### src/rtl/mux_nx1_reg.sv
// mux_nx1_reg
// Registered N:1 datapath multiplexer with a per-input valid/ready handshake,
// a one-entry output register with backpressure, and two arbitration modes:
// fixed select by 'sel' (mode=0) or round-robin over valid inputs (mode=1).
//
// Ports
//   clk        clock, all state changes on the rising edge
//   rst        synchronous active-high reset
//   in_data    packed input words, input i at [i*WIDTH +: WIDTH]
//   in_valid   per-input valid
//   in_ready   per-input consume strobe (combinational, one-hot or zero)
//   sel        input index used in fixed-select mode
//   mode       0 = fixed select, 1 = round-robin
//   out_data   registered selected word
//   out_valid  out_data holds a word
//   out_ready  consumer takes out_data this cycle
//   grant_idx  registered index of the input that supplied out_data
module mux_nx1_reg #(
  parameter int WIDTH  = 16,
  parameter int NUM_IN = 4,
  parameter int SEL_W  = 2
) (
  input  logic                    clk,
  input  logic                    rst,
  input  logic [NUM_IN*WIDTH-1:0] in_data,
  input  logic [NUM_IN-1:0]       in_valid,
  output logic [NUM_IN-1:0]       in_ready,
  input  logic [SEL_W-1:0]        sel,
  input  logic                    mode,
  output logic [WIDTH-1:0]        out_data,
  output logic                    out_valid,
  input  logic                    out_ready,
  output logic [SEL_W-1:0]        grant_idx
);

  // Every index representable in SEL_W bits gets a slot; slots past NUM_IN
  // read as "never valid", which makes an out-of-range sel simply not grant.
  localparam int SLOTS = 1 << SEL_W;

  logic [WIDTH-1:0] word_slot [SLOTS];
  logic [SLOTS-1:0] valid_slot;

  genvar gi;
  generate
    for (gi = 0; gi < SLOTS; gi++) begin : g_slot
      if (gi < NUM_IN) begin : g_used
        assign word_slot[gi]  = in_data[gi*WIDTH +: WIDTH];
        assign valid_slot[gi] = in_valid[gi];
      end else begin : g_pad
        assign word_slot[gi]  = '0;
        assign valid_slot[gi] = 1'b0;
      end
    end
  endgenerate

  logic [WIDTH-1:0] out_data_reg,  out_data_next;
  logic             out_valid_reg, out_valid_next;
  logic [SEL_W-1:0] grant_idx_reg, grant_idx_next;
  logic [SEL_W-1:0] rr_ptr_reg,    rr_ptr_next;

  logic             load_en;
  logic             grant;
  logic             cand_found;
  logic [SEL_W-1:0] cand_idx;
  logic [SEL_W:0]   rr_sum;
  logic [SEL_W-1:0] rr_after;

  // The output register can accept a word when empty or being drained now.
  assign load_en = !out_valid_reg || out_ready;

  // Candidate search. In round-robin mode the search starts at rr_ptr and
  // wraps modulo NUM_IN; the first valid index wins.
  always_comb begin
    cand_found = 1'b0;
    cand_idx   = '0;
    rr_sum     = '0;
    if (!mode) begin
      if (valid_slot[sel]) begin
        cand_found = 1'b1;
        cand_idx   = sel;
      end
    end else begin
      for (int k = 0; k < NUM_IN; k++) begin
        rr_sum = {1'b0, rr_ptr_reg} + (SEL_W+1)'(k);
        if (rr_sum >= (SEL_W+1)'(NUM_IN)) begin
          rr_sum = rr_sum - (SEL_W+1)'(NUM_IN);
        end
        if (!cand_found && valid_slot[rr_sum[SEL_W-1:0]]) begin
          cand_found = 1'b1;
          cand_idx   = rr_sum[SEL_W-1:0];
        end
      end
    end
  end

  // No grant is ever issued in a reset cycle.
  assign grant = load_en && cand_found && !rst;

  generate
    for (gi = 0; gi < NUM_IN; gi++) begin : g_ready
      assign in_ready[gi] = grant && (cand_idx == SEL_W'(gi));
    end
  endgenerate

  // Pointer value following the granted index, wrapping at NUM_IN.
  assign rr_after = (cand_idx == SEL_W'(NUM_IN - 1)) ? '0 : cand_idx + SEL_W'(1);

  always_comb begin
    out_data_next  = out_data_reg;
    out_valid_next = out_valid_reg;
    grant_idx_next = grant_idx_reg;
    rr_ptr_next    = rr_ptr_reg;
    if (grant) begin
      out_data_next  = word_slot[cand_idx];
      grant_idx_next = cand_idx;
      out_valid_next = 1'b1;
      if (mode) begin
        rr_ptr_next = rr_after;
      end
    end else if (load_en) begin
      // Drained (or already empty) with nothing to replace it.
      out_valid_next = 1'b0;
    end
  end

  always_ff @(posedge clk) begin
    if (rst) begin
      out_data_reg  <= '0;
      out_valid_reg <= 1'b0;
      grant_idx_reg <= '0;
      rr_ptr_reg    <= '0;
    end else begin
      out_data_reg  <= out_data_next;
      out_valid_reg <= out_valid_next;
      grant_idx_reg <= grant_idx_next;
      rr_ptr_reg    <= rr_ptr_next;
    end
  end

  assign out_data  = out_data_reg;
  assign out_valid = out_valid_reg;
  assign grant_idx = grant_idx_reg;

endmodule

### config.mk
export PLATFORM = ihp-sg13g2
export DESIGN_NAME = mux_nx1_reg
export DESIGN_NICKNAME = d
export VERILOG_FILES = /design/src/rtl/mux_nx1_reg.sv
export SDC_FILE = /design/constraint.sdc
export NUM_CORES = 1
export LEC_CHECK = 0
export ABC_CLOCK_PERIOD_IN_PS = 1710
export BUFFER_PORTS_ARGS = -buffer_cell sg13g2_buf_4
export CAP_MARGIN = 10
export CORE_MARGIN = 20
export CORE_UTILIZATION = 40
export CTS_BUF_LIST = sg13g2_buf_8
export DETAILED_ROUTE_END_ITERATION = 10
export PLACE_DENSITY = 0.76
export SYNTH_ARGS = -nofsm -noshare
export SYNTH_HDL_FRONTEND = slang
export SYNTH_SLANG_ARGS = --single-unit
export TNS_END_PERCENT = 5
### constraint.sdc
create_clock -name clk -period 1.71 [get_ports clk]
set_input_delay 0.0855 -clock clk [delete_from_list [all_inputs] [get_ports clk]]
set_output_delay 0.0855 -clock clk [all_outputs]
set_load 0.05 [all_outputs]
## Yosys cells after proc, flatten, opt, wreduce, memory -nomap -nowiden

Index checks and enable logic that the tools add are counted.

| storage, ports and cells | value |
|---|---|
| logic and storage cells | 83 |
| input port bits | 74 |
| latch bits | 0 |
| memories kept | 0 |
| output and inout port bits | 23 |
| ROM bits | 0 |
| RAM bits | 0 |
| register bits after elaboration | 21 |

| operators by class | value |
|---|---|
| div/mod/pow operators | 0 |
| shifts and indexed selects | 0 |
| bitwise logic cells | 1 |
| add/sub/neg operators | 8 |
| reduce and logical (&&, ||, !) cells | 18 |
| muxes and demuxes | 39 |
| order comparisons | 10 |
| eq/ne operators | 3 |
| $mul | 0 |

Operators by type and width:

| operator | number |
|---|---|
| 16-bit binary-select mux with 2-bit select | 1 |
| 16-bit two-way mux | 2 |
| 2-bit two-way mux | 15 |
| 1-bit two-way mux | 16 |
| 2-bit by 3-bit < comparator with 1-bit output, second input constant | 5 |
| 3-bit greater-or-equal comparator, second input constant | 4 |
| 1-bit binary-select mux with 2-bit select | 5 |
| 1-bit logical AND | 9 |
| 2-bit by 1-bit subtractor with 2-bit output, second input constant | 4 |
| 2-bit by 2-bit adder with 3-bit output, second input constant | 2 |
| 1-bit logical NOT | 5 |
| 2-bit == test, second input constant | 2 |
| 2-bit by 1-bit adder with 3-bit output, second input constant | 1 |
| 2-bit by 3-bit greater-or-equal comparator with 1-bit output, second input constant | 1 |
| 2-bit inverter with 3-bit output | 1 |
| 2-bit by 1-bit adder with 2-bit output, second input constant | 1 |
| 2-bit by 1-bit == test with 1-bit output, second input constant | 1 |
| 2-bit logical NOT | 1 |
| 2-bit AND reduction | 1 |
| 2-bit nonzero test | 1 |
| 1-bit logical OR | 1 |

## Depth between registers and ports, before layout

Gate-level depths: netlist (run 1).

| logic depth | value |
|---|---|
| depth after elaboration | 23 |
| gate-level depth with buffers | 8 |
| depth with buffers taken out | 6 |

## Least setup slack after synthesis (run 1)

OpenSTA, ideal clock, no wires.

| timing path | value |
|---|---|
| path kind | reg2out |
| start point | reg out_valid_reg, in the netlist out_valid |
| end point | out in_ready[3] |
| slack | 0.437 ns |
| arrival | 1.188 ns |
| buffers on the path | 1 |
| required time | 1.624 ns |
| stages on the path, launching flop included | 7 |
| path through | dfrbpq_1 > nand2b_1 > nand2_1 > a21oi_1 > buf_1 > nand2_1 > nor2b_1 |

| on the way | value |
|---|---|
| cells in the longest elaborated chain, start to end | 5 |

RTL lines:

| item | RTL line | text |
|---|---|---|
| start, declared | 57 | `logic out_valid_reg, out_valid_next;` |
| start signal, assigned | 134 | `out_valid_reg <= out_valid_next;` |
| 1-bit logical NOT | 69 | `assign load_en = !out_valid_reg \|\| out_ready;` |
| 1-bit logical OR | 69 |  |
| 1-bit logical AND (2 in series) | 97 | `assign grant = load_en && cand_found && !rst;` |
| 1-bit logical AND | 101 | `assign in_ready[gi] = grant && (cand_idx == SEL_W'(gi));` |
| end, declared | 27 | `output logic [NUM_IN-1:0] in_ready,` |

Every way passes these cells.

## Final worst setup path (run 1)

| timing path | value |
|---|---|
| start point | reg rr_ptr_reg[0] |
| end point | reg out_data_reg[13], in the netlist out_data[13] |

| on the way | value |
|---|---|
| cells in the longest elaborated chain, start to end | 23 |
| elaborated cells between the ends (all ways) | 52 |
| those cells by class | 7 x add/sub; 4 x order compare; 32 x mux; 1 x bitwise; 8 x reduce/logical |

RTL lines:

| item | RTL line | text |
|---|---|---|
| start, declared | 59 | `logic [SEL_W-1:0] rr_ptr_reg, rr_ptr_next;` |
| start signal, assigned | 136 | `rr_ptr_reg <= rr_ptr_next;` |
| 2-bit by 3-bit greater-or-equal comparator with 1-bit output or 2-bit by 1-bit subtractor with 2-bit output (tied branches) | 85, 86 |  |
| 2-bit two-way mux | 85 | `if (rr_sum >= (SEL_W+1)'(NUM_IN)) begin` |
| 2-bit two-way mux | 77 | `if (!mode) begin` |
| 1-bit binary-select mux with 2-bit select | 88 | `if (!cand_found && valid_slot[rr_sum[SEL_W-1:0]]) begin` |
| 1-bit two-way mux (not written as such) | 88 |  |
| 1-bit two-way mux | 88 |  |
| 1-bit two-way mux | 77 |  |
| 1-bit logical NOT | 88 |  |
| [6 not listed] | n/a |  |
| 1-bit two-way mux | 77 |  |
| 1-bit logical NOT | 88 |  |
| 1-bit logical AND | 88 |  |
| 2-bit two-way mux | 88 |  |
| 2-bit two-way mux | 77 |  |
| 2-bit inverter with 3-bit output (not written as such) | 114 | `out_data_next = word_slot[cand_idx];` |
| 16-bit binary-select mux with 2-bit select | 114 |  |
| 16-bit two-way mux (not written as such) (2 in series) | 114 |  |
| end signal, assigned | 133 | `out_data_reg <= out_data_next;` |
| end, declared | 56 | `logic [WIDTH-1:0] out_data_reg, out_data_next;` |

Several ways; a longest one is shown, not always the timed one. The select of a mux whose other input is x is not followed.
A chain may end at the register's enable or synchronous reset.

==> flow_summary.ini, run 1 <==
[pwr]
vdd_drop_max_mv = 1.815
power_density_nw_per_um2 = 374.8
leakage_nw = 173.9
finalPower_mw = 1.621

[sta]
tightestPinTransition_ps = 294.1
fin_crit_sh_pct = 83.21
grt_setup_unrepaired = no
setup_viol = 0
skew_ps = 1.212
max_freq_ghz = 0.7028
min_period_ps = 1423
final.setup.worst_slack_ps = 287.1
drv_fanout = 0
hold_viol = 0
slew_headroom_pct = 88.27
fin_setup_tns_ps = 0
final_max_slew_viol_count = 0

[global_routing]
grt_overflow = 0
track_usage_pct = 6.937
antenna_found_initial = 0
grt_pass1_wl_um = 10900
grt_pass1_vias = 1496
grt_max_degree = 9

[logic_synthesis]
synth_top_area_share_pct = 38.00
synth_cell_types = 22
avgSynthCellArea_um2 = 20.82
syn_area_um2 = 2707
ys_ff_latch = 21
yosysWarningCount = 1
ys_seq_area_share_pct = 38.00
synth_cells = 130
synth_area_leader_cell = dfrbpq_1
yosys-top-cells-area = dfrbpq_1 (38%), mux4_1 (23%), mux2_1 (13%)

[cells_and_area]
syn2layout_area_growth_pct = 59.72
drive_above_1_share_pct = 41.18
fin_area_um2 = 4324
diodes = 0
fill_cells = 329
final_nets = 328
largest_register_ff_count = 16
mostFrequentLayoutCells = buf_4 (96), nor2b_1 (23), dfrbpq_1 (21), tiehi (21), mux2_1 (19)
final_common_cell = buf_4

[drt]
drc = 0
first_iter_violations = 55
vias = 1317
wirelength_um = 7347
wl_per_cell_um = 28.81
dr.pass1.iters = 4
postRouteAntennaNets = 0
post_drt_via_cell_ratio = 5.165

[cts]
clk_latency_ps = 140
cts.sinks = 21
htree_levels = 2
cts_root_buf = buf_8
cts_hold_buffers = 0
cts_tree = built
cts_buffers = 5
clk_path_buf_depth = 2
cts_setup_buffers = 0
cts_resized = 0
path_clk_slew_ps = 30

[die]
dieArea_um2 = 14950
initial_utilization_pct = 41.55
tapCellCount = 0
ios = 97
rows = 21
core_um2 = 6516
fp.dieW_um = 122.3
die_h_um = 122.3

[setup_path]
arrival_ps = 1440
critPathLaunchType = flop
end_kind = flop
path_class = flop to flop
required_ps = 1730
path_max_fanout = 8
r2r_cells = 7

[outcome]
status = finished, final reports clean

[placement]
post_dp_cell_area_um2 = 4189
place_ws_ps = 297.5
io_buffers = 96
dp_hpwl_um = 6449
place_congestion = 0.5903

[hold_path]
holdPathStages = 3
hold_class = primary input to flop

[run]
max_cap_viol_count = 0
==> power breakdown <==
part           internal, mW  switching, mW
clock network         0.221          0.128
logic                 0.291          0.219
registers             0.741         0.0215
total                  1.25          0.369
==> Yosys cell counts, drive strengths merged <==
| cell | number |
|---|---|
| a21o | 1 |
| a21oi | 7 |
| a221oi | 1 |
| a22oi | 1 |
| and2 | 2 |
| buf | 9 |
| dfrbpq | 21 |
| inv | 3 |
| mux2 | 19 |
| mux4 | 16 |
| nand2 | 5 |
| nand2b | 4 |
| nand3 | 1 |
| nor2 | 7 |
| nor2b | 23 |
| nor4 | 1 |
| o21ai | 7 |
| tiehi | 1 |
| xnor2 | 1 |
==> stage by stage <==
step	hold WS, ps	util, %	cells
finish	205.5	66.36	255
global route	203.6	66.36	255
CTS	206.0	66.36	255
detailed placement	335.9	64.30	247
global placement	324.4	64.30	247
floorplan	270.5	-	150
==> kinds of logic after synthesis <==
group | Yosys count | synth area share, %
simple gates | 43 | 13.67
mux | 35 | 35.26
flops | 21 | 38.00
compound gates | 17 | 6.098
buf+inv | 12 | 6.166
xor+xnor | 1 | 0.5362
other cells | 1 | 0.2681
==> per-layer routing <==
layer	up-vias	share of wire (%)	wire, µm	global-route usage (%)
Metal1	734	-	-	-
Metal2	570	60	4410	18.89
Metal4	0	1.5	109	0.1947
Metal5	-	0	0	0
Metal3	13	38	2828	9.802
==> critical path, cell delays in order (launching register included) <==
cell	delay (ps)
dfrbpq_1	190
inv_1	70
a21oi_1	80
o21ai_1	60
o21ai_1	220
buf_2	260
mux4_1	280
mux2_1	130
==> final timing paths <==
path                                    from  slack (ps)                        end
setup reg to reg  rr_ptr_reg[0]$_SDFFE_PP0P_         290  out_data[13]$_SDFFE_PP0P_
setup / recovery  rr_ptr_reg[0]$_SDFFE_PP0P_         290  out_data[13]$_SDFFE_PP0P_
hold / removal                           rst         210  out_data[12]$_SDFFE_PP0P_
hold reg to reg    grant_idx[1]$_SDFFE_PP0P_         340  grant_idx[1]$_SDFFE_PP0P_
==> final cells by class <==
type / instances / area, µm² / share of cell area (%)
Tie cell: 21 / 152.4 / 3.525
Timing Repair Buffer: 106 / 1488 / 34.41
Multi-Input combinational cell: 96 / 1504 / 34.79
Clock buffer: 5 / 117.9 / 2.728
Sequential cell: 21 / 1029 / 23.79
Inverter: 3 / 16.33 / 0.3777
Clock inverter: 3 / 16.33 / 0.3777
No activity file was read; power rests on OpenSTA's default activity.
==> run 2, diff against run 1 <==
--- a/config.mk
+++ b/config.mk
@@ -5,7 +5,7 @@
 export SDC_FILE = /design/constraint.sdc
 export NUM_CORES = 1
 export LEC_CHECK = 0
-export ABC_CLOCK_PERIOD_IN_PS = 1710
+export ABC_CLOCK_PERIOD_IN_PS = 1400
 export BUFFER_PORTS_ARGS = -buffer_cell sg13g2_buf_4
 export CAP_MARGIN = 10
 export CORE_MARGIN = 20
==> constraint.sdc (replaced) <==
create_clock -name clk -period 1.4 [get_ports clk]
set_input_delay 0.07 -clock clk [delete_from_list [all_inputs] [get_ports clk]]
set_output_delay 0.07 -clock clk [all_outputs]
set_load 0.05 [all_outputs]
==> run 2 against run 1 <==
Against the previous run:
- clock skew is 1.2 ps higher
- sequential cell count stayed put
- routed wire length grew 1.1%
- combinational power up 25%
- highest routed layer unchanged
==> flow_summary.ini, run 2 (synthesis gave the netlist of run 1 again) <==
[outcome]
status = finished, final reports clean

[pwr]
power_density_nw_per_um2 = 453.5
vdd_drop_max_mv = 5.547
finalPower_mw = 1.998
leakage_nw = 172.9

[drt]
metal4_length_um = 150
vias = 1391
wl_per_cell_um = 28.24
dr.pass1.iters = 4
postRouteAntennaNets = 0
route.layer.metal2.wl_um = 4367
drc = 0
first_iter_violations = 66
post_drt_via_cell_ratio = 5.289
wirelength_um = 7426
wl_metal3_um = 2908

[sta]
grt_setup_unrepaired = no
tightestPinTransition_ps = 213.9
skew_ps = 2.439
final.setup.worst_slack_ps = 100.4
min_period_ps = 1300
fin_setup_tns_ps = 0
drv_fanout = 0
slew_headroom_pct = 91.47
setup_viol = 0
final_max_slew_viol_count = 0
hold_ws_ps = 200.0
max_freq_ghz = 0.7694
fin_crit_sh_pct = 92.83
hold_viol = 0

[placement]
place_ws_ps = 47.63
dp_hpwl_um = 6495
post_dp_cell_area_um2 = 4255
dp_cells = 253
io_buffers = 96
place_congestion = 0.5913

[hold_path]
worst_hold_startpoint = rst
hold_class = primary input to flop
holdPathStages = 3

[cells_and_area]
diodes = 0
syn2layout_area_growth_pct = 62.73
largest_register_ff_count = 16
drive_above_1_share_pct = 41.44
final_common_cell = buf_4
fill_cells = 315
final_nets = 336
fin_area_um2 = 4405
finish.utilization_pct = 67.61
instances_no_fill = 263
mostFrequentLayoutCells = buf_4 (99), nor2b_1 (23), dfrbpq_1 (21), tiehi (21), mux2_1 (19)

[cts]
cts_root_buf = buf_8
htree_levels = 2
path_clk_slew_ps = 30
cts_tree = built
clk_path_buf_depth = 2
cts_resized = 0
cts.sinks = 21
cts_hold_buffers = 0
cts_buffers = 5
clk_latency_ps = 140

[global_routing]
grt_pass1_vias = 1522
grt_pass1_wl_um = 11020
antenna_found_initial = 0
grt_overflow = 0
grt_max_degree = 9
track_usage_pct = 6.993

[setup_path]
end_kind = flop
startpoint = rr_ptr_reg[0]$_SDFFE_PP0P_
path_cells = inv_1 -> a21oi_1 -> o21ai_1 -> o21ai_1 -> buf_2 -> buf_8 -> mux4_1 -> mux2_1
reg2reg_from = rr_ptr_reg[0]$_SDFFE_PP0P_
r2r_setup_slack_ps = 100
critPathSlowestCell = mux4_1
required_ps = 1420
arrival_ps = 1320
path_max_fanout = 8
rr_endpoint = out_data[4]$_SDFFE_PP0P_
crit_end = out_data[4]$_SDFFE_PP0P_
path_class = flop to flop
r2r_cells = 8
slowest_delay_ps = 230
critPathLaunchType = flop
worst_path_most_repeated_cell = o21ai_1

[die]
die_h_um = 122.3
fp.dieW_um = 122.3
dieArea_um2 = 14950
ios = 97
tapCellCount = 0
rows = 21
core_um2 = 6516
initial_utilization_pct = 41.55

[run]
max_cap_viol_count = 0
[run 2: changes by cell type in the layout (fill, tap and decap cells not counted)]
| cell | before | now |
|---|---|---|
| buf_1 | 6 | 10 |
| buf_4 | 96 | 99 |
| buf_2 | 3 | 4 |
[run 2: metal layers]
metal | global-route usage [%] | vias to the layer above | share of wire, %
Metal5 | 0 | - | 0
Metal4 | 0 | 0 | 2.0
Metal3 | 10.57 | 26 | 39
Metal2 | 18.34 | 615 | 59
Metal1 | - | 750 | -
[run 2: how the worst min path moves through the flow]
stage	endpoint	slack, ps
after floorplan	rr_ptr_reg[1]$_SDFFE_PP0P_	250
after global routing	out_data[15]$_SDFFE_PP0P_	210
after detailed placement	grant_idx[1]$_SDFFE_PP0P_	330
final	out_data[15]$_SDFFE_PP0P_	200
after CTS	out_data[15]$_SDFFE_PP0P_	200
after global placement	grant_idx[1]$_SDFFE_PP0P_	330
[run 2: repair_timing]
action / 4_1_cts / 5_1_grt
setup endpoints to repair: 1 / 11
pin swaps: 1 / 1
setup buffers: 0 / 2
[run 2: worst max-delay path, delay by kind of cell (launching register included)]
kind / cells / cell delay (ps)
flip-flops: 1 / 190
buffers and inverters: 3 / 300
multiplexers: 2 / 360
AO/OA/AOI/OAI: 3 / 330
[run 2: cell type report]
class                           instances  area (µm²)  area share [%]
Timing Repair Buffer                  114        1569           35.63
Tie cell                               21       152.4           3.460
Clock buffer                            5       117.9           2.677
Sequential cell                        21        1029           23.35
Clock inverter                          3       16.33          0.3707
Multi-Input combinational cell         96        1504           34.14
Inverter                                3       16.33          0.3707
[run 2: power breakdown]
group          switching, mW  internal [mW]
sequential            0.0247          0.904
clock                  0.161          0.270
combinational          0.272          0.366
total                  0.458           1.54
==> run 3, diff against run 2 <==
--- a/config.mk
+++ b/config.mk
@@ -8,10 +8,12 @@
 export ABC_CLOCK_PERIOD_IN_PS = 1400
 export BUFFER_PORTS_ARGS = -buffer_cell sg13g2_buf_4
 export CAP_MARGIN = 10
+export CORE_ASPECT_RATIO = 1.1
 export CORE_MARGIN = 20
 export CORE_UTILIZATION = 40
 export CTS_BUF_LIST = sg13g2_buf_8
 export DETAILED_ROUTE_END_ITERATION = 10
+export GPL_ROUTABILITY_DRIVEN = 0
 export PLACE_DENSITY = 0.76
 export SYNTH_ARGS = -nofsm -noshare
 export SYNTH_HDL_FRONTEND = slang
==> run 3 against run 2 <==
Against the previous run:
- first-iteration DRC count shrank 15%
- combinational power increased by 3.6%
- sequential power hardly changed
- register-to-register slack barely moved
- clock skew increased by 1.2 ps
- largest cell class unchanged
- highest routed layer unchanged
==> flow_summary.ini, run 3 (synthesis gave the netlist of run 1 again) <==
[placement]
io_buffers = 96
dp_cells = 251
dp_hpwl_um = 6322

[setup_path]
r2r_setup_slack_ps = 100
arrival_ps = 1280
rr_endpoint = out_data[2]$_SDFFE_PP0P_
required_ps = 1330
path_class = flop to output pin
path_max_fanout = 7
end_kind = output pin
crit_end = in_ready[0]
critPathLaunchType = flop
reg2reg_from = rr_ptr_reg[0]$_SDFFE_PP0P_
startpoint = rr_ptr_reg[1]$_SDFFE_PP0P_
r2r_cells = 8

[die]
fp.dieW_um = 118.4
die_h_um = 126.3
initial_utilization_pct = 41.61
ios = 97
dieArea_um2 = 14960
rows = 22
core_um2 = 6506
tapCellCount = 0

[drt]
wirelength_um = 7174
route.layer.metal2.wl_um = 4018
post_drt_via_cell_ratio = 5.125
metal4_length_um = 4
postRouteAntennaNets = 0
dr.pass1.iters = 4
first_iter_violations = 56
wl_metal3_um = 3151
vias = 1348
drc = 0
wl_per_cell_um = 27.28

[pwr]
vdd_drop_max_mv = 5.179
power_density_nw_per_um2 = 448.4
leakage_nw = 168.7
finalPower_mw = 2.021

[cts]
clk_path_buf_depth = 2
htree_levels = 2
cts_hold_buffers = 0
cts.sinks = 21
cts_buffers = 5
cts_root_buf = buf_8
path_clk_slew_ps = 30
cts_tree = built
clk_latency_ps = 140

[cells_and_area]
largest_register_ff_count = 16
final_nets = 336
diodes = 0
final_common_cell = buf_4
drive_above_1_share_pct = 43.35
syn2layout_area_growth_pct = 66.49
instances_no_fill = 263
mostFrequentLayoutCells = buf_4 (94), nor2b_1 (22), tiehi (21)

[global_routing]
track_usage_pct = 6.552
grt_max_degree = 9
grt_pass1_vias = 1472
grt_pass1_wl_um = 10580
antenna_found_initial = 0
grt_overflow = 0

[sta]
skew_ps = 3.677
drv_fanout = 0
max_freq_ghz = 0.7416
slew_headroom_pct = 90.28
min_period_ps = 1349
final_max_slew_viol_count = 0
hold_ws_ps = 107.8
setup_viol = 0
tightestPinTransition_ps = 243.7
fin_crit_sh_pct = 96.32
hold_viol = 0

[outcome]
status = finished, final reports clean

[run]
max_cap_viol_count = 0

[hold_path]
hold_class = primary input to flop
holdPathStages = 2
==> run 3: how the worst min path moves through the flow <==
stage / slack (ps) / from / endpoint
2_1_floorplan: 250 / mode / rr_ptr_reg[1]$_SDFFE_PP0P_
3_3_place_gp: 260 / rst / rr_ptr_reg[0]$_SDFFE_PP0P_
3_5_place_dp: 250 / rst / rr_ptr_reg[0]$_SDFFE_PP0P_
4_1_cts: 100 / rst / rr_ptr_reg[0]$_SDFFE_PP0P_
5_1_grt: 100 / rst / rr_ptr_reg[0]$_SDFFE_PP0P_
6_report: 110 / rst / rr_ptr_reg[0]$_SDFFE_PP0P_
==> run 3: final cells by class <==
cell class | instances | area, µm²
inverters | 3 | 16.33
flip-flops and latches | 21 | 1031
tie cells | 21 | 152.4
clock buffers | 5 | 117.9
clock inverters | 3 | 16.33
multi-input cells | 96 | 1522
repair buffers | 114 | 1651
fillers | 316 | 1999
==> run 3: report_power, final <==
| part | total, mW | switching, mW | internal, mW |
|---|---|---|---|
| sequential | 0.929 | 0.0245 | 0.905 |
| clock | 0.430 | 0.161 | 0.270 |
| combinational | 0.661 | 0.278 | 0.383 |
==> run 3: worst max-delay path, cell delays in order (launching register included) <==
cell and delay, ps:
dfrbpq_2 210, nand2_1 80, a221oi_1 170, o21ai_1 170, buf_16 120, buf_8 80, nand2b_2 130, nor2_2 80
buf_8 100
==> run 3: timing repair <==
action / 4_1_cts / 5_1_grt
gates resized for setup: 0 / 9
setup buffers: 0 / 4
setup endpoints to repair: 0 / 4
==> run 3: per-layer routing <==
metal	part of all wire (%)	vias up	GRT usage, %
Metal3	44	2	10.35
Metal1	-	749	-
Metal2	56	597	16.68
Metal5	0	-	0
Metal4	0.056	0	0
==> run 3: through the flow <==
stage          setup WS, ps  TNS [ps]  area (µm²)  util (%)
6_report              51.49         0        4507     69.27
5_1_grt              -11.03    -12.00        4507     69.27
4_1_cts               17.45         0        4420     67.93
3_5_place_dp          87.52         0        4286     65.87
3_3_place_gp          141.2         0        4286     65.87
2_1_floorplan         142.3         0        2852         -
